The PDK used here is ASAP7 with modified .lib files: the timing, capacitance and power values were changed, while the .lef, .gds and wire RC files are unchanged. All results below are for the modified .lib, and differ from what the original PDK gives.

===== src/rtl/operand_delivery_queue_pkg.sv =====
// Shared types for the E-node operand delivery queue.
package operand_delivery_queue_pkg;

    typedef logic [31:0] operand_t;
    typedef logic [6:0]  instr_num_t;

    localparam logic [1:0] SLOT_LEFT  = 2'd0;
    localparam logic [1:0] SLOT_RIGHT = 2'd1;
    localparam logic [1:0] SLOT_PRED  = 2'd2;

    typedef struct packed {
        operand_t   operand;
        instr_num_t dest_instr;
        logic [1:0] dest_slot;
    } operand_pkt_t;

    typedef enum logic [1:0] {
        ST_IDLE,
        ST_ISSUE,
        ST_WAIT_ACK
    } dlv_state_t;

    function automatic logic slot_legal(input logic [1:0] s);
        return s inside {SLOT_LEFT, SLOT_RIGHT, SLOT_PRED};
    endfunction

endpackage


===== src/rtl/operand_delivery_queue_if.sv =====
// Router-side and station-side signals of the operand delivery queue.
interface operand_delivery_queue_if;
    import operand_delivery_queue_pkg::*;

    logic       net_valid;
    logic       net_ready;
    operand_t   net_operand;
    instr_num_t net_dest_instr;
    logic [1:0] net_dest_slot;

    logic       rs_req;
    operand_t   rs_operand;
    instr_num_t rs_dest_instr;
    logic [1:0] rs_dest_slot;
    logic       rs_ack;

    modport slave (
        input  net_valid, net_operand, net_dest_instr, net_dest_slot,
        input  rs_ack,
        output net_ready,
        output rs_req, rs_operand, rs_dest_instr, rs_dest_slot
    );

    modport master (
        output net_valid, net_operand, net_dest_instr, net_dest_slot,
        output rs_ack,
        input  net_ready,
        input  rs_req, rs_operand, rs_dest_instr, rs_dest_slot
    );

endinterface


===== src/rtl/operand_delivery_queue_op_pkt_fifo.sv =====
// Packet FIFO with flush; head is combinational and zero when empty.
module op_pkt_fifo
    import operand_delivery_queue_pkg::*;
#(
    parameter int DEPTH = 4
) (
    input  logic                    clk,
    input  logic                    rst_n,
    input  logic                    flush,
    input  logic                    push,
    input  operand_pkt_t            din,
    input  logic                    pop,
    output operand_pkt_t            head,
    output logic [$clog2(DEPTH):0]  count,
    output logic                    full,
    output logic                    empty
);
    localparam int AW = $clog2(DEPTH);
    localparam int CW = AW + 1;

    operand_pkt_t   mem [DEPTH];
    logic [AW-1:0]  wr_ptr;
    logic [AW-1:0]  rd_ptr;
    logic           do_push;
    logic           do_pop;

    assign full    = (count == CW'(DEPTH));
    assign empty   = (count == '0);
    assign do_push = push && !full && !flush;
    assign do_pop  = pop && !empty && !flush;
    assign head    = empty ? '0 : mem[rd_ptr];

    always_ff @(posedge clk or negedge rst_n) begin
        if (!rst_n) begin
            wr_ptr <= '0;
            rd_ptr <= '0;
            count  <= '0;
        end else if (flush) begin
            wr_ptr <= '0;
            rd_ptr <= '0;
            count  <= '0;
        end else begin
            if (do_push) wr_ptr <= wr_ptr + AW'(1);
            if (do_pop)  rd_ptr <= rd_ptr + AW'(1);
            count <= count + CW'(do_push) - CW'(do_pop);
        end
    end

    // storage needs no reset: head is masked while empty
    always_ff @(posedge clk) begin
        if (do_push) mem[wr_ptr] <= din;
    end

endmodule


===== src/rtl/operand_delivery_queue.sv =====
// Operand delivery queue: buffers router operand packets and hands
// them to the reservation station with ack timeout, retry and drop.
module operand_delivery_queue
    import operand_delivery_queue_pkg::*;
#(
    parameter int DEPTH       = 4,
    parameter int ACK_TIMEOUT = 2,
    parameter int MAX_RETRY   = 3
) (
    input  logic                    clk,
    input  logic                    rst_n,
    operand_delivery_queue_if.slave bus,
    input  logic                    flush,
    output logic [$clog2(DEPTH):0]  occupancy,
    output logic                    drop_pulse,
    output logic [7:0]              drop_count
);
    localparam int TW = (ACK_TIMEOUT < 2) ? 1 : $clog2(ACK_TIMEOUT);
    localparam int RW = (MAX_RETRY < 1) ? 1 : $clog2(MAX_RETRY + 1);

    dlv_state_t   state, state_n;
    logic [TW-1:0] timer, timer_n;
    logic [RW-1:0] retry, retry_n;
    logic          pop;
    logic          drop;
    logic          full;
    logic          empty;
    operand_pkt_t  head;
    operand_pkt_t  din;

    assign din = '{operand:    bus.net_operand,
                   dest_instr: bus.net_dest_instr,
                   dest_slot:  bus.net_dest_slot};

    op_pkt_fifo #(.DEPTH(DEPTH)) u_fifo (
        .clk   (clk),
        .rst_n (rst_n),
        .flush (flush),
        .push  (bus.net_valid && bus.net_ready),
        .din   (din),
        .pop   (pop),
        .head  (head),
        .count (occupancy),
        .full  (full),
        .empty (empty)
    );

    assign bus.net_ready     = !full;
    assign bus.rs_req        = (state == ST_ISSUE) && !flush;
    assign bus.rs_operand    = head.operand;
    assign bus.rs_dest_instr = head.dest_instr;
    assign bus.rs_dest_slot  = head.dest_slot;

    always_comb begin
        state_n = state;
        timer_n = timer;
        retry_n = retry;
        pop     = 1'b0;
        drop    = 1'b0;
        unique case (state)
            ST_IDLE: begin
                timer_n = '0;
                retry_n = '0;
                if (!empty) begin
                    if (slot_legal(head.dest_slot)) begin
                        state_n = ST_ISSUE;
                    end else begin
                        pop  = 1'b1;
                        drop = 1'b1;
                    end
                end
            end
            ST_ISSUE: begin
                timer_n = '0;
                state_n = ST_WAIT_ACK;
            end
            ST_WAIT_ACK: begin
                // an ack on the timeout edge still counts as delivered
                if (bus.rs_ack) begin
                    pop     = 1'b1;
                    state_n = ST_IDLE;
                end else if (timer == TW'(ACK_TIMEOUT - 1)) begin
                    timer_n = '0;
                    if (retry < RW'(MAX_RETRY)) begin
                        retry_n = retry + RW'(1);
                        state_n = ST_ISSUE;
                    end else begin
                        pop     = 1'b1;
                        drop    = 1'b1;
                        state_n = ST_IDLE;
                    end
                end else begin
                    timer_n = timer + TW'(1);
                end
            end
            default: state_n = ST_IDLE;
        endcase
        if (flush) begin
            state_n = ST_IDLE;
            timer_n = '0;
            retry_n = '0;
            pop     = 1'b0;
            drop    = 1'b0;
        end
    end

    always_ff @(posedge clk or negedge rst_n) begin
        if (!rst_n) begin
            state      <= ST_IDLE;
            timer      <= '0;
            retry      <= '0;
            drop_pulse <= 1'b0;
            drop_count <= '0;
        end else begin
            state      <= state_n;
            timer      <= timer_n;
            retry      <= retry_n;
            drop_pulse <= drop;
            if (drop && drop_count != 8'hFF) begin
                drop_count <= drop_count + 8'd1;
            end
        end
    end

endmodule


===== src/flat_wrapper.sv =====
// flat-port wrapper written by rule: the top's interface ports become plain ports
module operand_delivery_queue_flat import operand_delivery_queue_pkg::*;
#(
    parameter int DEPTH       = 4,
    parameter int ACK_TIMEOUT = 2,
    parameter int MAX_RETRY   = 3
)
  (clk, rst_n, flush, occupancy, drop_pulse, drop_count, bus_net_valid, bus_net_operand, bus_net_dest_instr, bus_net_dest_slot, bus_rs_ack, bus_net_ready, bus_rs_req, bus_rs_operand, bus_rs_dest_instr, bus_rs_dest_slot);
  operand_delivery_queue_if bus_i ();
  input  logic clk;
  input  logic rst_n;
  input  logic flush;
  output logic [$clog2(DEPTH):0] occupancy;
  output logic drop_pulse;
  output logic [7:0] drop_count;
  input wire logic [$bits(bus_i.net_valid)-1:0] bus_net_valid;
  input wire logic [$bits(bus_i.net_operand)-1:0] bus_net_operand;
  input wire logic [$bits(bus_i.net_dest_instr)-1:0] bus_net_dest_instr;
  input wire logic [$bits(bus_i.net_dest_slot)-1:0] bus_net_dest_slot;
  input wire logic [$bits(bus_i.rs_ack)-1:0] bus_rs_ack;
  output wire logic [$bits(bus_i.net_ready)-1:0] bus_net_ready;
  output wire logic [$bits(bus_i.rs_req)-1:0] bus_rs_req;
  output wire logic [$bits(bus_i.rs_operand)-1:0] bus_rs_operand;
  output wire logic [$bits(bus_i.rs_dest_instr)-1:0] bus_rs_dest_instr;
  output wire logic [$bits(bus_i.rs_dest_slot)-1:0] bus_rs_dest_slot;
  assign bus_i.net_valid = bus_net_valid;
  assign bus_i.net_operand = bus_net_operand;
  assign bus_i.net_dest_instr = bus_net_dest_instr;
  assign bus_i.net_dest_slot = bus_net_dest_slot;
  assign bus_i.rs_ack = bus_rs_ack;
  assign bus_net_ready = bus_i.net_ready;
  assign bus_rs_req = bus_i.rs_req;
  assign bus_rs_operand = bus_i.rs_operand;
  assign bus_rs_dest_instr = bus_i.rs_dest_instr;
  assign bus_rs_dest_slot = bus_i.rs_dest_slot;
  operand_delivery_queue #(.DEPTH(DEPTH), .ACK_TIMEOUT(ACK_TIMEOUT), .MAX_RETRY(MAX_RETRY)) u_core (.clk(clk), .rst_n(rst_n), .bus(bus_i), .flush(flush), .occupancy(occupancy), .drop_pulse(drop_pulse), .drop_count(drop_count));
endmodule

===== config.mk =====
export PLATFORM = asap7
export DESIGN_NAME = operand_delivery_queue_flat
export DESIGN_NICKNAME = d
export VERILOG_FILES = /design/src/rtl/operand_delivery_queue_pkg.sv /design/src/rtl/operand_delivery_queue_if.sv /design/src/rtl/operand_delivery_queue_op_pkt_fifo.sv /design/src/rtl/operand_delivery_queue.sv /design/src/flat_wrapper.sv
export SDC_FILE = /design/constraint.sdc
export NUM_CORES = 1
export LEC_CHECK = 0
export BUFFER_PORTS_ARGS = -buffer_cell BUFx2_ASAP7_75t_R
export CAP_MARGIN = 0
export CORE_MARGIN = 3
export CORE_UTILIZATION = 49
export CORNER = TC
export CTS_BUF_LIST = BUFx4_ASAP7_75t_R BUFx8_ASAP7_75t_R BUFx16f_ASAP7_75t_R
export DETAILED_ROUTE_END_ITERATION = 8
export PLACE_DENSITY = 0.76
export SYNTH_ARGS = -nofsm -noshare
export SYNTH_HDL_FRONTEND = slang
export SYNTH_SLANG_ARGS = --single-unit
export TC_NLDM_LIB_FILES = /design/modified/asap7sc7p5t_AO_RVT_TT_nldm_211120.lib /design/modified/asap7sc7p5t_INVBUF_RVT_TT_nldm_220122.lib /design/modified/asap7sc7p5t_OA_RVT_TT_nldm_211120.lib /design/modified/asap7sc7p5t_SIMPLE_RVT_TT_nldm_211120.lib /design/modified/asap7sc7p5t_SEQ_RVT_TT_nldm_220123.lib

===== constraint.sdc =====
# times in ps, capacitances in fF
create_clock -name clk -period 310 [get_ports clk]
set_clock_uncertainty 15 [all_clocks]
set_input_delay 15.5 -clock clk [delete_from_list [all_inputs] [get_ports clk]]
set_output_delay 15.5 -clock clk [all_outputs]
set_load 2 [all_outputs]

===== asap7_excerpts/config.mk =====
# From asap7/config.mk (excerpt)
# A value set with ?= is a default, which the design's own settings replace.
export DONT_USE_CELLS          = *x1p*_ASAP7* *xp*_ASAP7*
export DONT_USE_CELLS          += SDF* ICG*
export IO_PLACER_H             ?= M4
export IO_PLACER_V             ?= M5
export PLACE_DENSITY ?= 0.60
export MIN_ROUTING_LAYER       ?= M2
export MIN_CLK_ROUTING_LAYER   ?= M4
export MAX_ROUTING_LAYER       ?= M7

===== asap7_excerpts/tech.lef =====
# From asap7/lef/asap7_tech_1x_201209.lef (excerpt)
LAYER M1
  TYPE ROUTING ;
  DIRECTION VERTICAL ;
  PITCH 0.036 ;
  WIDTH 0.018 ;
END M1
LAYER M2
  TYPE ROUTING ;
  DIRECTION HORIZONTAL ;
  WIDTH 0.018 ;
  PITCH 0.045 0.036 ;
END M2
LAYER M3
  TYPE ROUTING ;
  DIRECTION VERTICAL ;
  PITCH 0.036 ;
  WIDTH 0.018 ;
END M3
LAYER M4
  TYPE ROUTING ;
  DIRECTION HORIZONTAL ;
  PITCH 0.048 ;
  WIDTH 0.024 ;
END M4
LAYER M5
  TYPE ROUTING ;
  DIRECTION VERTICAL ;
  PITCH 0.048 ;
  WIDTH 0.024 ;
END M5
LAYER M6
  TYPE ROUTING ;
  DIRECTION HORIZONTAL ;
  PITCH 0.064 ;
  WIDTH 0.032 ;
END M6
LAYER M7
  TYPE ROUTING ;
  DIRECTION VERTICAL ;
  PITCH 0.064 ;
  WIDTH 0.032 ;
  TYPE ROUTING ;
  DIRECTION VERTICAL ;
END M7
# From asap7/lef/asap7sc7p5t_28_R_1x_220121a.lef (excerpt)
SITE asap7sc7p5t
  CLASS CORE ;
  SIZE 0.054 BY 0.270 ;
END asap7sc7p5t

===== asap7_excerpts/setRC.tcl =====
# From asap7/setRC.tcl (excerpt)
# kohm/um and fF/um, for estimates until the routed wires are extracted.
set_layer_rc -layer M2 -resistance 4.62311E-02 -capacitance 1.84542E-01
set_layer_rc -layer M3 -resistance 3.63251E-02 -capacitance 1.53955E-01
set_layer_rc -layer M4 -resistance 2.03083E-02 -capacitance 1.89434E-01
set_layer_rc -layer M5 -resistance 1.93005E-02 -capacitance 1.71593E-01
set_layer_rc -layer M6 -resistance 1.18619E-02 -capacitance 1.76146E-01
set_layer_rc -layer M7 -resistance 1.25311E-02 -capacitance 1.47030E-01
set_wire_rc -signal -resistance 3.23151E-02 -capacitance 1.73323E-01
set_wire_rc -clock -resistance 5.13971E-02 -capacitance 1.44549E-01

===== asap7_excerpts/modified/cells.lib =====
/* Modified .lib (not the original ASAP7 values) */
/* Excerpt of the modified library that the flow read. It holds, for a selection of cell families,
   the type with the most instances after synthesis (run 1). It also covers part of the worst setup
   path after layout (run 1). Some of that path's arcs have their delay table, with only the index
   points near the path's slews and loads. Where several tables fit an arc's edges, the slowest sets
   its delay; tables that set no delay on this path are left out. Further tables are examples, with
   their first few index points only. Units and nominal conditions, the same in each file, are given
   once. Everything else is left out. */
/* /design/modified/asap7sc7p5t_AO_RVT_TT_nldm_211120.lib (modified) */
library (asap7sc7p5t_AO_RVT_TT_nldm_211120) {
  delay_model : table_lookup;
  capacitive_load_unit (1,ff);
  leakage_power_unit : "1pW";
  time_unit : "1ps";
  voltage_unit : "1V";
  nom_voltage : 0.7;
  lu_table_template (delay_template_7x7_x1) {
    variable_1 : input_net_transition;
    variable_2 : total_output_net_capacitance;
  }
  power_lut_template (power_template_7x7_x1) {
    variable_1 : input_transition_time;
    variable_2 : total_output_net_capacitance;
  }
  cell (AO21x1_ASAP7_75t_R) {
    area : 0.08748;
    leakage_power () {
      value : 118.906;
    }
    pin (Y) {
      direction : output;
      function : "(A1 * A2) + (B)";
      internal_power () {
        related_pin : "B";
        when : "(!A1 * !A2)";
        rise_power (power_template_7x7_x1) {
          index_1 ("5, 10");
          index_2 ("0.72, 1.44");
          values ( \
            "0.118254, 0.122997", \
            "0.113387, 0.117862" \
          );
        }
      }
    }
    pin (A1) {
      direction : input;
      capacitance : 0.528224;
    }
    pin (A2) {
      direction : input;
      capacitance : 0.541519;
    }
    pin (B) {
      direction : input;
      capacitance : 0.5422;
    }
  }
  cell (AO221x1_ASAP7_75t_R) {
    area : 0.1458;
    pin (Y) {
      direction : output;
      function : "(A1 * A2) + (B1 * B2) + (C)";
      timing () {
        related_pin : "C";
        timing_sense : positive_unate;
        timing_type : combinational;
        when : "(A1 * !A2 * B1 * !B2)";
        cell_fall (delay_template_7x7_x1) {
          index_1 ("5, 10, 20");
          index_2 ("0.72, 1.44, 2.88");
          values ( \
            "17.8948, 20.0804, 23.7028", \
            "18.6504, 20.8457, 24.4777", \
            "20.1493, 22.3546, 25.9809" \
          );
        }
      }
    }
    pin (A1) {
      direction : input;
      capacitance : 0.448314;
    }
    pin (A2) {
      direction : input;
      capacitance : 0.415726;
    }
    pin (B1) {
      direction : input;
      capacitance : 0.491944;
    }
    pin (B2) {
      direction : input;
      capacitance : 0.460706;
    }
    pin (C) {
      direction : input;
      capacitance : 0.457575;
    }
  }
}
/* /design/modified/asap7sc7p5t_INVBUF_RVT_TT_nldm_220122.lib (modified) */
library (asap7sc7p5t_INVBUF_RVT_TT_nldm_211120) {
  lu_table_template (delay_template_7x7_x1) {
    variable_1 : input_net_transition;
    variable_2 : total_output_net_capacitance;
  }
  cell (BUFx2_ASAP7_75t_R) {
    area : 0.0729;
    leakage_power () {
      value : 87.3126;
    }
    pin (Y) {
      direction : output;
      function : "A";
    }
    pin (A) {
      direction : input;
      capacitance : 0.507565;
    }
  }
  cell (BUFx3_ASAP7_75t_R) {
    area : 0.08748;
    pin (Y) {
      direction : output;
      function : "A";
      timing () {
        related_pin : "A";
        timing_sense : positive_unate;
        timing_type : combinational;
        cell_fall (delay_template_7x7_x1) {
          index_1 ("20, 40");
          index_2 ("2.88, 5.76");
          values ( \
            "14.5418, 16.7837", \
            "18.3346, 20.6507" \
          );
        }
      }
    }
    pin (A) {
      direction : input;
      capacitance : 0.59811;
    }
  }
  cell (INVx1_ASAP7_75t_R) {
    area : 0.04374;
    leakage_power () {
      value : 45.5313;
    }
    pin (Y) {
      direction : output;
      function : "!A";
      timing () {
        related_pin : "A";
        timing_sense : negative_unate;
        timing_type : combinational;
        cell_rise (delay_template_7x7_x1) {
          index_1 ("5, 10");
          index_2 ("0.72, 1.44");
          values ( \
            "7.11436, 10.1365", \
            "8.96034, 11.9644" \
          );
        }
      }
    }
    pin (A) {
      direction : input;
      capacitance : 0.526939;
    }
  }
}
/* /design/modified/asap7sc7p5t_OA_RVT_TT_nldm_211120.lib (modified) */
library (asap7sc7p5t_OA_RVT_TT_nldm_211120) {
  lu_table_template (delay_template_7x7_x1) {
    variable_1 : input_net_transition;
    variable_2 : total_output_net_capacitance;
  }
  cell (OA211x2_ASAP7_75t_R) {
    area : 0.11664;
    leakage_power () {
      value : 95.0676;
    }
    pin (Y) {
      direction : output;
      function : "(A1 * B * C) + (A2 * B * C)";
      timing () {
        related_pin : "B";
        timing_sense : positive_unate;
        timing_type : combinational;
        when : "(A1 * A2 * C)";
        cell_fall (delay_template_7x7_x1) {
          index_1 ("5, 10");
          index_2 ("1.44, 2.88, 5.76");
          values ( \
            "24.563, 27.3694, 31.869", \
            "25.7848, 28.6147, 33.0878" \
          );
        }
      }
    }
    pin (A1) {
      direction : input;
      capacitance : 0.434402;
    }
    pin (A2) {
      direction : input;
      capacitance : 0.460048;
    }
    pin (B) {
      direction : input;
      capacitance : 0.350493;
    }
    pin (C) {
      direction : input;
      capacitance : 0.359964;
    }
  }
}
/* /design/modified/asap7sc7p5t_SIMPLE_RVT_TT_nldm_211120.lib (modified) */
library (asap7sc7p5t_SIMPLE_RVT_TT_nldm_211120) {
  lu_table_template (delay_template_7x7_x1) {
    variable_1 : input_net_transition;
    variable_2 : total_output_net_capacitance;
  }
  power_lut_template (power_template_7x7_x1) {
    variable_1 : input_transition_time;
    variable_2 : total_output_net_capacitance;
  }
  cell (AND2x2_ASAP7_75t_R) {
    area : 0.08748;
    leakage_power () {
      value : 143.795;
    }
    pin (Y) {
      direction : output;
      function : "(A * B)";
      timing () {
        related_pin : "B";
        timing_sense : positive_unate;
        timing_type : combinational;
        cell_rise (delay_template_7x7_x1) {
          index_1 ("10, 20");
          index_2 ("1.44, 2.88");
          values ( \
            "17.4649, 20.4573", \
            "19.9948, 22.9652" \
          );
        }
      }
    }
    pin (A) {
      direction : input;
      capacitance : 0.352828;
    }
    pin (B) {
      direction : input;
      capacitance : 0.384215;
    }
  }
  cell (FAx1_ASAP7_75t_R) {
    area : 0.20412;
    leakage_power () {
      value : 123.07;
    }
    pin (CON) {
      direction : output;
      function : "(!A * !B) + (!A * !CI) + (!B * !CI)";
      timing () {
        related_pin : "CI";
        timing_sense : negative_unate;
        timing_type : combinational;
        when : "(!A * B)";
        cell_rise (delay_template_7x7_x1) {
          index_1 ("5, 10, 20");
          index_2 ("0.72, 1.44");
          values ( \
            "14.8234, 19.487", \
            "16.0578, 20.7021", \
            "18.4722, 23.1862" \
          );
        }
      }
    }
    pin (SN) {
      direction : output;
      function : "(A * B * !CI) + (A * !B * CI) + (!A * B * CI) + (!A * !B * !CI)";
    }
    pin (A) {
      direction : input;
      capacitance : 1.79042;
    }
    pin (B) {
      direction : input;
      capacitance : 1.95678;
    }
    pin (CI) {
      direction : input;
      capacitance : 1.46457;
    }
  }
  cell (NAND2x1_ASAP7_75t_R) {
    area : 0.08748;
    leakage_power () {
      value : 68.4266;
    }
    pin (Y) {
      direction : output;
      function : "(!A) + (!B)";
      timing () {
        related_pin : "A";
        timing_sense : negative_unate;
        timing_type : combinational;
        cell_rise (delay_template_7x7_x1) {
          index_1 ("5, 10, 20");
          index_2 ("0.72, 1.44, 2.88");
          values ( \
            "10.4809, 13.4747, 19.314", \
            "12.2134, 15.3055, 21.1254", \
            "15.9082, 18.942, 24.834" \
          );
        }
      }
    }
    pin (A) {
      direction : input;
      capacitance : 0.70303;
    }
    pin (B) {
      direction : input;
      capacitance : 0.703135;
    }
  }
  cell (NOR2x1_ASAP7_75t_R) {
    area : 0.08748;
    leakage_power () {
      value : 39.3901;
    }
    pin (Y) {
      direction : output;
      function : "(!A * !B)";
      timing () {
        related_pin : "B";
        timing_sense : negative_unate;
        timing_type : combinational;
        cell_rise (delay_template_7x7_x1) {
          index_1 ("10, 20, 40");
          index_2 ("0.72, 1.44, 2.88, 5.76");
          values ( \
            "6.11947, 8.01952, 11.5746, 18.6529", \
            "7.73508, 9.96988, 13.6225, 20.7249", \
            "9.87563, 12.8608, 17.5522, 24.8518" \
          );
        }
      }
      internal_power () {
        related_pin : "B";
        rise_power (power_template_7x7_x1) {
          index_1 ("5, 10, 20");
          index_2 ("0.72, 1.44");
          values ( \
            "0.266855, 0.272085", \
            "0.258394, 0.266442", \
            "0.252585, 0.256873" \
          );
        }
      }
    }
    pin (A) {
      direction : input;
      capacitance : 0.680925;
    }
    pin (B) {
      direction : input;
      capacitance : 0.691682;
    }
  }
  cell (OR2x2_ASAP7_75t_R) {
    area : 0.08748;
    pin (Y) {
      direction : output;
      function : "(A) + (B)";
      timing () {
        related_pin : "A";
        timing_sense : positive_unate;
        timing_type : combinational;
        cell_fall (delay_template_7x7_x1) {
          index_1 ("5, 10, 20");
          index_2 ("1.44, 2.88");
          values ( \
            "14.6738, 16.8371", \
            "15.5399, 17.6967", \
            "17.1797, 19.3378" \
          );
        }
      }
    }
    pin (A) {
      direction : input;
      capacitance : 0.385105;
    }
    pin (B) {
      direction : input;
      capacitance : 0.395781;
    }
  }
  cell (OR3x1_ASAP7_75t_R) {
    area : 0.08748;
    leakage_power () {
      value : 55.3204;
    }
    pin (Y) {
      direction : output;
      function : "(A) + (B) + (C)";
    }
    pin (A) {
      direction : input;
      capacitance : 0.449547;
    }
    pin (B) {
      direction : input;
      capacitance : 0.420327;
    }
    pin (C) {
      direction : input;
      capacitance : 0.420544;
    }
  }
  cell (TIEHIx1_ASAP7_75t_R) {
    area : 0.04374;
    leakage_power () {
      value : 0.412112;
    }
    pin (H) {
      direction : output;
      function : "1";
    }
  }
  cell (XNOR2x1_ASAP7_75t_R) {
    area : 0.17496;
    leakage_power () {
      value : 116.174;
    }
    pin (Y) {
      direction : output;
      function : "(A * B) + (!A * !B)";
    }
    pin (A) {
      direction : input;
      capacitance : 1.17006;
    }
    pin (B) {
      direction : input;
      capacitance : 1.16759;
    }
  }
  cell (XNOR2x2_ASAP7_75t_R) {
    area : 0.16038;
    pin (Y) {
      direction : output;
      function : "(A * B) + (!A * !B)";
      timing () {
        related_pin : "B";
        timing_sense : negative_unate;
        timing_type : combinational;
        when : "!A";
        cell_rise (delay_template_7x7_x1) {
          index_1 ("10, 20, 40");
          index_2 ("1.44, 2.88, 5.76");
          values ( \
            "34.198, 37.9705, 44.8796", \
            "37.6305, 41.4315, 48.3422", \
            "43.3193, 47.1169, 54.0247" \
          );
        }
      }
    }
    pin (A) {
      direction : input;
      capacitance : 0.748944;
    }
    pin (B) {
      direction : input;
      capacitance : 0.724068;
    }
  }
}
/* /design/modified/asap7sc7p5t_SEQ_RVT_TT_nldm_220123.lib (modified) */
library (asap7sc7p5t_SEQ_RVT_TT_nldm_220123) {
  lu_table_template (delay_template_7x7) {
    variable_1 : input_net_transition;
    variable_2 : total_output_net_capacitance;
  }
  power_lut_template (passive_power_template_7x1) {
    variable_1 : input_transition_time;
  }
  cell (DFFASRHQNx1_ASAP7_75t_R) {
    area : 0.37908;
    pin (QN) {
      direction : output;
      function : "IQN";
      timing () {
        related_pin : "CLK";
        timing_sense : non_unate;
        timing_type : rising_edge;
        cell_fall (delay_template_7x7) {
          index_1 ("5, 10");
          index_2 ("0.72, 1.44");
          values ( \
            "46.5615, 51.7384", \
            "48.0847, 53.2735" \
          );
        }
      }
    }
    pin (CLK) {
      direction : input;
      capacitance : 0.444383;
    }
    pin (D) {
      direction : input;
      capacitance : 0.539212;
    }
    pin (RESETN) {
      direction : input;
      capacitance : 0.710198;
    }
    pin (SETN) {
      direction : input;
      capacitance : 1.03627;
    }
    ff (IQN,IQNN) {
      clear : "!SETN";
      clocked_on : "CLK";
      next_state : "!D";
      preset : "!RESETN";
    }
  }
  cell (DFFHQNx1_ASAP7_75t_R) {
    area : 0.2916;
    leakage_power () {
      value : 181.492;
    }
    pin (QN) {
      direction : output;
      function : "IQN";
    }
    pin (CLK) {
      direction : input;
      capacitance : 0.455747;
      internal_power () {
        when : "(!D * !QN)";
        fall_power (passive_power_template_7x1) {
          index_1 ("5, 10, 20");
          values ( \
            "0.883709, 0.878424, 0.869339" \
          );
        }
      }
    }
    pin (D) {
      direction : input;
      capacitance : 0.536469;
    }
    ff (IQN,IQNN) {
      clocked_on : "CLK";
      next_state : "!D";
    }
  }
}

(results with the modified .lib)
# --- Word level (Yosys, flattened, before mapping) ---
# Memory sizes are Yosys's and may differ from the RTL's.
# Index checks and enable logic that the tools add are counted.
op_classes:
  n_bitwise: 0
  mux: 34
  add_sub_neg: 7
  multipliers: 0
  magnitude_cmp: 1
  eq_ne: 12
  div_mod_pow: 0
  n_shift: 0
  n_reduce_logical: 22
op_table:
  columns: ["cell", "count"]
  rows:
  - ["$mux 41", 1]
  - ["$mux 2", 13]
  - ["$mux 1", 14]
  - ["$ne 3x2->1 const B", 3]
  - ["$reduce_bool 3->1", 3]
  - ["$add 8x1->8 const B", 1]
  - ["$ne 8x8->1 const B", 1]
  - ["$logic_and 1x1->1", 7]
  - ["$add 2x1->2 const B", 3]
  - ["$ne 3x3->1 const B", 2]
  - ["$pmux 1 s2", 3]
  - ["$pmux 2 s3", 1]
  - ["$eq 2x1->1 const B", 2]
  - ["$eq 2x2->1 const B", 2]
  - ["$logic_not 2->1", 2]
  - ["$ne 4x3->1 const B", 1]
  - ["$pmux 2 s2", 1]
  - ["$reduce_and 4->1", 1]
  - ["$reduce_bool 2->1", 2]
  - ["$add 3x1->3", 1]
  - ["$eq 3x3->1 const B", 1]
  - ["$logic_not 1->1", 3]
  - ["$logic_not 3->1", 1]
  - ["$mux 3", 1]
  - ["6 further kinds", 6]
word_totals:
  mem_count: 1
  input_bits: 46
  ramBits: 164
  ff_bits: 21
  word_cells: 85
  latchBits: 0
  mem_bits_ro: 0
memory_table:
  columns: ["memory", "words", "word_bits", "rd", "rd_clocked_by_memory_dff", "write_ports", "line", "rtl"]
  rows:
  - ["u_core.u_fifo.mem", 4, 41, 1, 0, 1, "operand_delivery_queue_op_pkt_fifo.sv:21", "operand_pkt_t mem [DEPTH];"]

# --- Longest topological paths before layout ---
# Gate-level depths: netlist (run 1).
logic_depth:
  word_depth: 12
  ltp_mapped: 11
  depth_no_buf: 10

# --- Cells and area by module ---
# Synthesis (run 1) repeated with hierarchy kept, for this count alone.
hier_totals:
  cells_unflattened: 1008
  hier_area_um2: 132.211
by_module_without_submodules:
  columns: ["module", "seq_area_each_um2", "area_per_inst_um2", "cells_per_inst", "instances"]
  rows:
  - ["op_pkt_fifo", 50.476, 119.746, 917, 1]
  - ["operand_delivery_queue", 5.307, 12.466, 91, 1]

# --- Worst setup path after synthesis (run 1) ---
# No wires, ideal clock.
synth_path:
  kind: "reg2reg"
  startpoint: "register u_core.u_fifo.rd_ptr[1]"
  endpoint: "register u_core.u_fifo.count[2]"
  setup_ps: 16.5
  path_buffers: 0
  path_stages_with_launch: 11
  slack_ps: -2.4
  arrival_ps: 280.9
  cell_sequence: "DFFASRHQNx1 -> INVx1 -> AND3x1 -> AOI22x1 -> OA31x2 -> NOR2x1 -> OAI21x1 -> FAx1 -> XNOR2x2 -> XNOR2x2 -> AND2x2"
synth_via:
  elab_chain_len: 12
  word_cells_on_any_way: 14
  classes_between: "add/sub (1); eq/ne (2); mux (6); reduce/logical (4); memory (1)"
synth_rtl:
  columns: ["item", "line", "rtl"]
  rows:
  - ["from (decl)", "operand_delivery_queue_op_pkt_fifo.sv:23", "logic [AW-1:0] rd_ptr;"]
  - ["from (signal assigned)", "operand_delivery_queue_op_pkt_fifo.sv:44", "if (do_pop) rd_ptr <= rd_ptr + AW'(1);"]
  - ["$mem_v2 4x41 (*)", null, null]
  - ["$mux 41 (*)", "operand_delivery_queue_op_pkt_fifo.sv:31", "assign head = empty ? '0 : mem[rd_ptr];"]
  - ["$eq 2x1->1 (tied with other cells)", "operand_delivery_queue_pkg.sv:24", "return s inside {SLOT_LEFT, SLOT_RIGHT, SLOT_PRED};"]
  - ["$reduce_bool 3->1 (*)", "operand_delivery_queue_pkg.sv:24", null]
  - ["$mux 1 (*)", "operand_delivery_queue.sv:65", "if (slot_legal(head.dest_slot)) begin"]
  - ["$mux 1 (*)", "operand_delivery_queue.sv:64", "if (!empty) begin"]
  - ["$pmux 1 s2 (*)", "operand_delivery_queue.sv:60", "unique case (state)"]
  - ["$mux 1 (*)", "operand_delivery_queue.sv:98", "if (flush) begin"]
  - ["$logic_and 1x1->1 (*) (2 in series)", "operand_delivery_queue_op_pkt_fifo.sv:30", "assign do_pop = pop && !empty && !flush;"]
  - ["$sub 3x1->3 (*)", "operand_delivery_queue_op_pkt_fifo.sv:45", "count <= count + CW'(do_push) - CW'(do_pop);"]
  - ["$mux 3 (*)", "operand_delivery_queue_op_pkt_fifo.sv:38", "end else if (flush) begin"]
  - ["to (signal assigned)", "operand_delivery_queue_op_pkt_fifo.sv:45", null]
  - ["to (decl)", "operand_delivery_queue_op_pkt_fifo.sv:14", "output logic [$clog2(DEPTH):0] count,"]
# Mark *: on every way between the ends. The rest lies on a longest branch, timed or not.
# A chain may end at the register's enable or synchronous reset.

# --- Worst setup path in the final report (run 1) ---
layout_path:
  startpoint: "register u_core.u_fifo.rd_ptr[0]"
  endpoint: "register u_core.u_fifo.count[2]"
# Same word-level chain as after synthesis.

# --- Cells and area after synthesis (run 1), for the excerpt's cell types ---
synth_cells_by_type:
  columns: ["lib_cell", "count", "area_um2"]
  rows:
  - ["AO21x1", 169, 14.784]
  - ["NOR2x1", 167, 14.609]
  - ["DFFHQNx1", 164, 47.822]
  - ["INVx1", 106, 4.636]
  - ["NAND2x1", 82, 7.173]
  - ["OA211x2", 79, 9.215]
  - ["BUFx2", 70, 5.103]
  - ["DFFASRHQNx1", 21, 7.961]
  - ["AND2x2", 14, 1.225]
  - ["OR3x1", 8, 0.700]
  - ["OR2x2", 7, 0.612]
  - ["XNOR2x1", 6, 1.050]
  - ["XNOR2x2", 4, 0.642]
  - ["FAx1", 1, 0.204]
  - ["AO221x1", 1, 0.146]
  - ["TIEHIx1", 1, 0.044]
  - ["other types (12)", 79, 8.398]
  - ["all cells", 979, 124.324]

# --- Worst setup path after layout (run 1), arc by arc ---
# Loads are pin plus wire capacitance. Wire resistance can move a delay away from a plain table lookup.
layout_launch:
  kind: "reg2reg"
  launch_clock_arrival_ps: 58.8
layout_arcs:
  columns: ["lib_cell", "arc", "edges", "wire_delay_in_ps", "input_transition_ps", "fanout", "load_fF", "arc_delay_ps", "out_arrival_ps"]
  rows:
  - ["DFFASRHQNx1", "CLK to QN", "rise to fall", 0.0, 8.0, 1, 1.02, 49.6, 108.4]
  - ["BUFx3", "A to Y", "fall to fall", 0.1, 21.0, 4, 3.41, 14.8, 123.3]
  - ["OR2x2", "A to Y", "fall to fall", 0.8, 8.4, 1, 0.39, 13.7, 137.8]
  - ["OA211x2", "B to Y", "fall to fall", 0.0, 4.9, 1, 0.57, 22.8, 160.7]
  - ["AO221x1", "C to Y", "fall to fall", 0.0, 8.8, 2, 1.71, 21.2, 181.9]
  - ["OA31x2", "A2 to Y", "fall to fall", 0.2, 11.8, 4, 3.51, 21.0, 203.2]
  - ["NOR2x1", "B to Y", "fall to rise", 0.5, 14.9, 2, 1.75, 9.7, 213.4]
  - ["OAI21x1", "A1 to Y", "rise to fall", 0.2, 13.2, 1, 1.58, 8.4, 222.0]
  - ["FAx1", "CI to CON", "fall to rise", 0.2, 13.3, 1, 0.85, 17.7, 239.8]
  - ["XNOR2x2", "B to Y", "rise to fall", 0.0, 29.7, 1, 0.77, 44.2, 284.1]
  - ["XNOR2x2", "B to Y", "fall to rise", 0.1, 11.2, 1, 0.53, 32.2, 316.4]
  - ["AND2x2", "B to Y", "rise to rise", 0.0, 10.0, 1, 0.63, 15.8, 332.2]
layout_capture:
  arrival_ps: 332.3
  t_required_ps: 336.6
  slack_ps: 4.3

(results with the modified .lib)
==> flow_summary.yaml, run 1 <==
sta:
  hold_viol_final: 0
  finalWorstSetupSlack_ps: 4.29
  finalCritPeriodShare_pct: 98.6
  period_needed_ps: 306
  relSlewSlack_pct: 61.3
  worstMarginPinSlew_ps: 124
  setup-tns-final_ps: 0
  maxSlewViolCount: 0
  setup_violations: 0
  timing.fmax_mhz: 3270
setup_path:
  startpoint_type: "register"
  crit_path_end: "u_core.u_fifo.count[2]"
  critPathKind: "register to register"
  crit_path_frequent_cell: "XNOR2x2"
  worst_path_max_delay_cell: "DFFASRHQNx1"
  rr_startpoint: "u_core.u_fifo.rd_ptr[0]"
  cp_top_family: "XOR/XNOR gates"
  crit_chain: "BUFx3 -> OR2x2 -> OA211x2 -> AO221x1 -> OA31x2 -> NOR2x1 -> OAI21x1 -> FAx1 -> XNOR2x2 -> XNOR2x2 -> AND2x2"
  r2r-end: "u_core.u_fifo.count[2]"
  max_stage_delay_ps: 50
  ff2ff_setup_slack_ps: 4
  r2r_cells: 11
  arrival_ps: 332
  cp.depth: 11
  critPathBufInv: 1
  crit_fanout: 4
  startpoint: "u_core.u_fifo.rd_ptr[0]"
  cp.required_ps: 337
  end_kind: "register"
die:
  die_x_um: 21.9
  die_area_sq_um: 481
  row_count: 58
  fp.dieH_um: 21.9
  initial_core_util_pct: 50.0
  coreArea_sq_um: 249
  io_pins: 101
clock_network:
  clk_pin_slew_worst_paths_ps: 9
  h-tree-depth: 4
  cts_sinks: 185
  ctsRootBufferMaster: "BUFx4"
  cts_buffers: 17
  clockBufferDepth: 2
  clk_latency_ps: 60
  cts_tree: "done"
power:
  power_frac_seq_pct: 50.2
  p_switching_mw: 1.08
  max-vdd-ir-drop_mv: 11.7
  p_int_mw: 3.37
  power_density_mw_per_mm2: 27200
  total_power_mw: 4.45
  pwr-share-comb_pct: 34.1
  p_sw_share_pct: 24.3
  clockPowerShare_pct: 15.7
  p_leak_nw: 98.6
layout:
  drive_above_1_share_pct: 44.7
  antenna_cells: 0
  area_growth_pct: 31.5
  fin_util_pct: 65.8
  fillers: 1221
  multi_input_area_sq_um: 58.6
  nets: 1433
  regArea_sq_um: 55.8
outcome:
  status: "finished, final reports clean"
yosys:
  yosys.area_share.simple_pct: 21.1
  synth.distinct_cells: 28
  synthAdderAreaFrac_pct: 0.164
  synthCells: 979
  ys_seq_elements: 185
  synthesis.area_sq_um: 124
  syn_area_per_cell_sq_um: 0.127
  synth_comb_area_leader: "compound AO/OA/AOI/OAI gates"
  synth_compound_area_share_pct: 24.5
  ys.flop_type: "DFFHQNx1"
  synthXorXnorAreaFrac_pct: 1.36
  async_flop_share_pct: 11.4
  ys_seq_area_share_pct: 44.9
  yosysWarnings: 1
routing:
  wire_per_inst_um: 1.78
  ant_nets: 0
  wl_m3_um: 1310
  vias: 9431
  wl_m2_um: 1070
  drt_iter0_drc: 199
  wirelength_um: 2700
  routed_via_density: 6.23
  firstDrtPassIters: 4
  drc: 0
  wl_m4_um: 236
global_route:
  grt_pass1_vias: 8550
  grt.overflow.total: 0
  grt_max_degree: 94
  grt.total_usage_pct: 6.51
  grt_pass1_wl_um: 4140
place:
  gp_congestion: 0.541
  hpwl_um: 1600
  post-place-ws_ps: 10.4
  io_buffers: 100
job:
  max-cap-violations: 0
hold_path:
  hp-class: "primary input to register"
  hp-start: "bus_net_operand[25]"
## registers in the layout, summed over array words and instances (netlist names)
name / flops
u_core.drop_count: 8
u_core.drop_pulse: 1
u_core.retry: 2
u_core.state: 2
u_core.timer: 1
u_core.u_fifo.count: 3
u_core.u_fifo.mem: 164
u_core.u_fifo.rd_ptr: 2
u_core.u_fifo.wr_ptr: 2
## stage by stage
step	std cells	hold WS [ps]	instance area, sq um
4_1_cts	1449	-47.7	159
5_1_grt	1515	0.351	164
3_5_place_dp	1174	5.16	133
6_report	1515	2.13	164
3_3_place_gp	1174	3.99	133
2_1_floorplan	999	-18.3	125
## tightest hold or removal path, cell delays in order
cell and delay, ps:
BUFx2 9, BUFx2 10, BUFx2 10, BUFx2 10, BUFx2 10, BUFx2 12
AO21x1 12
## routing by layer
metal / global-route usage (%) / vias up
M1: - / 3975
M2: 14.6 / 4969
M3: 12.8 / 397
M4: 2.42 / 88
M5: 1.85 / 2
M6: 0 / 0
M7: 0 / -
## cell families (layout without fill, tap and decap cells)
group,count (synthesis),after routing
compound gates,307,307
simple gates,297,297
flops,185,185
buf+inv,178,578
xor+xnor,10,10
fa+ha+maj,1,1
other cells,1,21
## what timing repair did
action	4_1_cts	5_1_grt
hold buffers	243	65
endpoints found under the setup margin	0	24
setup buffers	0	1
endpoints found under the hold margin	206	60
resized for setup	0	2
## power groups by stage
stage / Sequential [mW] / Combinational [mW] / Clock, mW
finish: 2.23 / 1.52 / 0.698
floorplan: 2.23 / 1.15 / 0
global placement: 2.25 / 1.36 / 0
detailed placement: 2.26 / 1.37 / 0
global route: 2.26 / 1.61 / 0.725
CTS: 2.24 / 1.50 / 0.703
## synthesized netlist by cell type (2+ instances only)
| library cell | instances | area (sq um) |
|---|---|---|
| AND3x1 | 10 | 0.875 |
| OR4x1 | 6 | 0.612 |
| DFFASRHQNx1 | 21 | 7.96 |
| OA211x2 | 79 | 9.21 |
| OA21x2 | 46 | 4.69 |
| OAI21x1 | 4 | 0.467 |
| INVx1 | 106 | 4.64 |
| AND2x2 | 14 | 1.22 |
| OR3x1 | 8 | 0.700 |
| AOI21x1 | 5 | 0.583 |
| OA31x2 | 2 | 0.437 |
| XNOR2x2 | 4 | 0.642 |
| DFFHQNx1 | 164 | 47.8 |
| OR2x2 | 7 | 0.612 |
| BUFx2 | 70 | 5.10 |
| XNOR2x1 | 6 | 1.05 |
| NAND2x1 | 82 | 7.17 |
| AO21x1 | 169 | 14.8 |
| NOR2x1 | 167 | 14.6 |
## cell usage in the layout, fill, tap and decap left out, types with 5 or more instances in the layout
cell type    count
NAND2x1         82
OR4x1            6
OR3x1            8
BUFx3           27
BUFx2          408
AND2x2          14
INVx1          105
TIEHIx1         21
NOR2x1         167
AO21x1         169
OA21x2          46
OA211x2         79
AOI21x1          5
DFFHQNx1       164
BUFx16f         16
XNOR2x1          6
AND3x1          10
OR2x2            7
DFFASRHQNx1     21
INVx4            5
## final cells by class
type,instances,area share (%)
Tap cell,116,2.07
Inverter,107,2.88
Clock inverter,14,1.35
Sequential cell,185,34.1
Tie cell,21,0.562
Multi-Input combinational cell,615,35.8
Clock buffer,18,3.26
Timing Repair Buffer,439,20.0
## how the worst min path moves through the flow
| stage | to | slack (ps) | cells past startpoint |
|---|---|---|---|
| after floorplan | u_core.drop_count[0] | -18 | 0 |
| after global placement | u_core.u_fifo.count[2] | 4 | 1 |
| after detailed placement | u_core.u_fifo.count[2] | 5 | 1 |
| after CTS | u_core.u_fifo.mem[0][28] | -48 | 2 |
| after global routing | u_core.u_fifo.mem[3][34] | 0.4 | 7 |
| final | u_core.u_fifo.mem[3][34] | 2 | 7 |
(Power assumes the default switching activity.)
==> run 2, diff against run 1 <==
CORE_MARGIN = 1   (was 3)
PLACE_DENSITY = 0.73   (was 0.76)
clock period = 365 ps   (was 310 ps; I/O delays follow)
(results with the modified .lib)
==> run 2 against run 1 <==
Against the previous run: non-clock buffer count shrank 55; critical path depth decreased by 1; worst setup slack gained 24 ps; sequential power decreased by 15%; sequential cell count did not move; critical endpoint unchanged; core utilization fell by 1.2 points; combinational power down 18%; first-iteration DRC count is 6.0% lower.
==> flow_summary.yaml, run 2 (synthesis results as in run 1) <==
outcome:
  status: "finished, final reports clean"
sta:
  hold_ws_ps: 2.09
  period_needed_ps: 337
  relSlewSlack_pct: 65.9
  hold_viol_final: 0
  maxSlewViolCount: 0
  worstMarginPinSlew_ps: 109
  setup-tns-final_ps: 0
  rsz0062_at_grt: "no"
  timing.fmax_mhz: 2970
  finalCritPeriodShare_pct: 92.2
  setup_violations: 0
setup_path:
  startpoint: "u_core.u_fifo.rd_ptr[0]"
  startpoint_type: "register"
  critPathKind: "register to register"
  rr_startpoint: "u_core.u_fifo.rd_ptr[0]"
  cp.required_ps: 394
  arrival_ps: 366
  end_kind: "register"
  crit_fanout: 9
global_route:
  grt_pass1_vias: 8804
  grt.overflow.total: 0
  grt_max_degree: 83
  grt.total_usage_pct: 8.98
  grt_pass1_wl_um: 3890
layout:
  area_growth_pct: 29.1
  stdcell_area_sq_um: 161
  reg_top3: "u_core.u_fifo.mem x164, u_core.drop_count x8, u_core.u_fifo.count x3"
  fillers: 1234
  antenna_cells: 0
  final_common_cell: "BUFx2"
  largest_reg_flops: 164
  drive_above_1_share_pct: 42.3
  nets: 1378
  mostFrequentLayoutCells: "BUFx2, AO21x1, NOR2x1, DFFHQNx1, INVx1"
  largest-register: "u_core.u_fifo.mem"
hold_path:
  hp-start: "bus_net_operand[6]"
  hp-class: "primary input to register"
routing:
  firstDrtPassIters: 4
  wl_m2_um: 960
  wirelength_um: 2380
  drt_iter0_drc: 187
  wl_m3_um: 1180
  routed_via_density: 6.34
  drc: 0
  vias: 9262
  wl_m4_um: 184
  wire_per_inst_um: 1.63
  ant_nets: 0
power:
  p_leak_nw: 96.1
  power_density_mw_per_mm2: 23700
  max-vdd-ir-drop_mv: 7.99
clock_network:
  cts_tree: "done"
  h-tree-depth: 4
  cts_buffers: 17
  cts_setup_buffers: 0
  clk_pin_slew_worst_paths_ps: 10
  cts_sinks: 185
  clk_latency_ps: 60
  clockBufferDepth: 2
  ctsRootBufferMaster: "BUFx4"
die:
  die_area_sq_um: 321
  io_pins: 101
  coreArea_sq_um: 249
  row_count: 58
  fp.dieH_um: 17.9
  initial_core_util_pct: 50.0
  die_x_um: 17.9
place:
  place_area_sq_um: 132
  gp_congestion: 0.530
  hpwl_um: 1300
  io_buffers: 100
job:
  max-cap-violations: 0
run 2: cell types whose count changed in the layout (fill, tap and decap cells not counted), sizes merged:
| cell | delta |
|---|---|
| CKINVDC | +2 |
| INV | -5 |
| BUF | -52 |
run 2: critical path: stages, from the launching register on:
cell,delay (ps)
DFFASRHQNx1,72
INVx2,26
OA211x2,26
AO221x1,25
OA31x2,23
NOR2x1,13
OAI21x1,9
FAx1,17
XNOR2x2,44
XNOR2x2,32
AND2x2,16
run 2: worst paths after layout:
kind / slack (ps) / cells past startpoint / end
setup reg to reg: 28 / 10 / u_core.u_fifo.count[2]
max in group asynchronous: 302 / 8 / u_core.drop_count[0]
hold / removal: 2 / 7 / u_core.u_fifo.mem[2][15]
setup / recovery: 28 / 10 / u_core.u_fifo.count[2]
min in group asynchronous: 6 / 8 / u_core.u_fifo.wr_ptr[1]
hold reg to reg: 36 / 2 / u_core.u_fifo.mem[1][1]
run 2: layout make-up:
class | count | area [sq um] | share of cell area [%]
multi-input cells | 615 | 58.6 | 36.5
well taps | 116 | 3.38 | 2.11
flip-flops and latches | 185 | 55.8 | 34.8
tie cells | 21 | 0.919 | 0.572
inverters | 107 | 4.69 | 2.92
clock buffers | 21 | 6.30 | 3.92
repair buffers | 384 | 28.5 | 17.7
clock inverters | 11 | 2.42 | 1.51
run 2: routing by layer:
| metal | up-vias | global-route usage [%] | share of wire [%] |
|---|---|---|---|
| M1 | 3868 | - | - |
| M2 | 4926 | 20.3 | 40 |
| M3 | 396 | 18.7 | 49 |
| M4 | 72 | 2.32 | 7.7 |
| M5 | 0 | 2.31 | 2.6 |
| M6 | 0 | 0 | 0 |
| M7 | - | 0 | 0 |
run 2: what timing repair did:
action | 4_1_cts | 5_1_grt
endpoints found under the hold margin | 205 | 34
hold buffers | 241 | 30
resized for setup | 0 | 0
run 2: per-stage QoR:
| stage | utilization, % | setup slack [ps] | std cells | power, mW |
|---|---|---|---|---|
| after floorplan | - | 52.6 | 999 | 2.88 |
| after global placement | 53.1 | 35.8 | 1157 | 3.04 |
| after detailed placement | 53.1 | 32.5 | 1157 | 3.05 |
| after CTS | 63.7 | 30.1 | 1430 | 3.80 |
| after global routing | 64.6 | 19.7 | 1460 | 3.92 |
| final | 64.6 | 28.5 | 1460 | 3.81 |
run 2: where the power goes:
group	switching (mW)	total, mW	internal, mW
sequential	0.175	1.90	1.73
combinational	0.480	1.25	0.770
clock	0.261	0.660	0.399
total	0.916	3.81	2.89
==> run 3, diff against run 2 <==
ABC_AREA = 1   (was not set)
CORE_UTILIZATION = 64   (was 49)
PLACE_DENSITY = 0.9   (was 0.73)
(results with the modified .lib)
==> run 3 against run 2 <==
Against the previous run: synthesized cell count down 5.4%; first-iteration DRC count rose by 7.5%; sequential share of layout area up 0.76 points; worst setup slack improved by 29 ps; non-clock buffer count fell by 1; cell count is 4.9% lower; sequential cell count is the same; synthesized area hardly changed; final area is 2.2% lower; largest power group unchanged.
==> flow_summary.yaml, run 3 <==
global_route:
  grt_pass1_vias: 8984
  grt_pass1_wl_um: 4140
  grt.overflow.total: 0
  grt_max_degree: 85
  grt.total_usage_pct: 12.5
layout:
  area_growth_pct: 26.4
  reg_top3: "u_core.u_fifo.mem x164, u_core.drop_count x8, u_core.u_fifo.count x3"
  drive_above_1_share_pct: 37.8
  antenna_cells: 0
  largest-register: "u_core.u_fifo.mem"
  multi_input_area_sq_um: 60.0
  mostFrequentLayoutCells: "BUFx2, AO21x1, NOR2x1, DFFHQNx1, AOI21x1"
  final_common_cell: "BUFx2"
  fin_util_pct: 82.2
  regArea_sq_um: 55.8
  fillers: 708
  largest_reg_flops: 164
  nets: 1323
sta:
  hold_viol_final: 0
  hold_ws_ps: 1.54
  timing.fmax_mhz: 3260
  setup-tns-final_ps: 0
  period_needed_ps: 307
  finalWorstSetupSlack_ps: 57.9
  finalCritPeriodShare_pct: 84.1
  maxSlewViolCount: 0
  setup_violations: 0
  worstMarginPinSlew_ps: 138
  relSlewSlack_pct: 56.9
  rsz0062_at_grt: "no"
routing:
  vias: 9523
  firstDrtPassIters: 4
  wire_per_inst_um: 1.88
  routed_via_density: 6.86
  wirelength_um: 2610
  drc: 0
  ant_nets: 0
  drt_iter0_drc: 201
outcome:
  status: "finished, final reports clean"
clock_network:
  clk_pin_slew_worst_paths_ps: 9
  cts_tree: "done"
  cts_resized: 0
  cts_setup_buffers: 0
  h-tree-depth: 4
  holdBufCountCts: 226
  cts_sinks: 185
  cts_buffers: 17
  clockBufferDepth: 2
  ctsRootBufferMaster: "BUFx4"
  clk_latency_ps: 60
yosys:
  synthCells: 926
  yosysWarnings: 1
  yosysTopAreaCellShare_pct: 38.5
  ys_seq_elements: 185
  syn_area_per_cell_sq_um: 0.134
  ys_seq_area_share_pct: 44.9
  netlist.top_cell.by_area: "DFFHQNx1"
  synth_area_leaders: "DFFHQNx1, AO21x1, NOR2x1, DFFASRHQNx1, AOI21x1"
  synth_common_cells: "AO21x1, NOR2x1, DFFHQNx1"
  synthesis.area_sq_um: 124
  synth.distinct_cells: 35
  ys.flop_type: "DFFHQNx1"
  yosysMostFrequentCell: "AO21x1"
  async_flop_share_pct: 11.4
hold_path:
  hp-class: "primary input to register"
setup_path:
  crit_fanout: 67
  arrival_ps: 274
  crit_chain: "INVx2 -> BUFx3 -> AO21x1 -> AOI21x1 -> BUFx2"
  cp.required_ps: 332
  max_stage_delay_ps: 58
  worst_path_max_delay_cell: "DFFASRHQNx1"
  startpoint_type: "register"
  critPathKind: "register to primary output"
  end_kind: "primary output"
die:
  die_x_um: 15.9
  initial_core_util_pct: 65.0
  io_pins: 101
  die_area_sq_um: 254
  row_count: 51
  fp.dieH_um: 15.9
  coreArea_sq_um: 191
job:
  max-cap-violations: 0
power:
  max-vdd-ir-drop_mv: 7.05
  power_density_mw_per_mm2: 21600
  total_power_mw: 3.38
  p_leak_nw: 100
place:
  post-place-ws_ps: 87.6
  io_buffers: 100
  hpwl_um: 1360
  gp_congestion: 0.543
## run 3: layer usage
| metal | up-vias | wire (um) | share of wire, % | global-route usage [%] |
|---|---|---|---|---|
| M7 | - | 0 | 0 | 0 |
| M6 | 0 | 0 | 0 | 0 |
| M5 | 2 | 89 | 3.4 | 3.67 |
| M4 | 100 | 260 | 10 | 2.92 |
| M3 | 618 | 1370 | 53 | 27.2 |
| M2 | 5022 | 883 | 34 | 27.1 |
| M1 | 3781 | - | - | - |
## run 3: layout make-up
type	instances	area share, %
Timing Repair Buffer	383	18.0
Inverter	33	1.06
Sequential cell	185	35.5
Clock buffer	21	3.92
Clock inverter	9	0.808
Tap cell	102	1.89
Tie cell	21	0.585
Multi-Input combinational cell	635	38.2
## run 3: logic make-up (layout without fill, tap and decap cells)
| group | count (synthesis) | count (layout) | share of synthesized area, % |
|---|---|---|---|
| AO/OA/AOI/OAI | 401 | 401 | 30.4 |
| XOR/XNOR | 5 | 5 | 0.645 |
| adder cells (fa/ha/maj) | 1 | 1 | 0.164 |
| buffers and inverters | 105 | 446 | 6.79 |
| flip-flops | 185 | 185 | 44.9 |
| other | 1 | 21 | 0.0352 |
| AND/OR/NAND/NOR | 228 | 228 | 17.1 |
## run 3: report_power, final
group / switching (mW) / total [mW] / internal (mW)
clock: 0.241 / 0.620 / 0.379
combinational: 0.360 / 0.953 / 0.594
sequential: 0.163 / 1.81 / 1.65
total: 0.764 / 3.38 / 2.62
## run 3: final timing paths
| path | startpoint | end | slack (ps) | cells after the start |
|---|---|---|---|---|
| max | u_core.u_fifo.rd_ptr[0] | bus_rs_operand[11] | 58 | 5 |
| min | bus_net_operand[27] | u_core.u_fifo.mem[0][36] | 2 | 7 |
| max reg2reg | u_core.u_fifo.count[0] | u_core.u_fifo.count[1] | 77 | 12 |
| min reg2reg | u_core.u_fifo.mem[2][4] | u_core.u_fifo.mem[2][4] | 36 | 2 |
| max in group asynchronous | rst_n | u_core.u_fifo.wr_ptr[1] | 302 | 8 |
| min in group asynchronous | rst_n | u_core.u_fifo.count[2] | 9 | 8 |
## run 3: worst max-delay path: cells and delay by family, from the launching register on
family	cells	cell delay, ps
AOI/OAI and AO/OA	2	30
DFF	1	58
buffers and inverters	3	90
## run 3: metrics by stage
| step | instances | cell area, sq um |
|---|---|---|
| 4_1_cts | 1346 | 154 |
| 5_1_grt | 1389 | 157 |
| 3_5_place_dp | 1090 | 130 |
| 6_report | 1389 | 157 |
| 3_3_place_gp | 1090 | 130 |
| 2_1_floorplan | 946 | 125 |
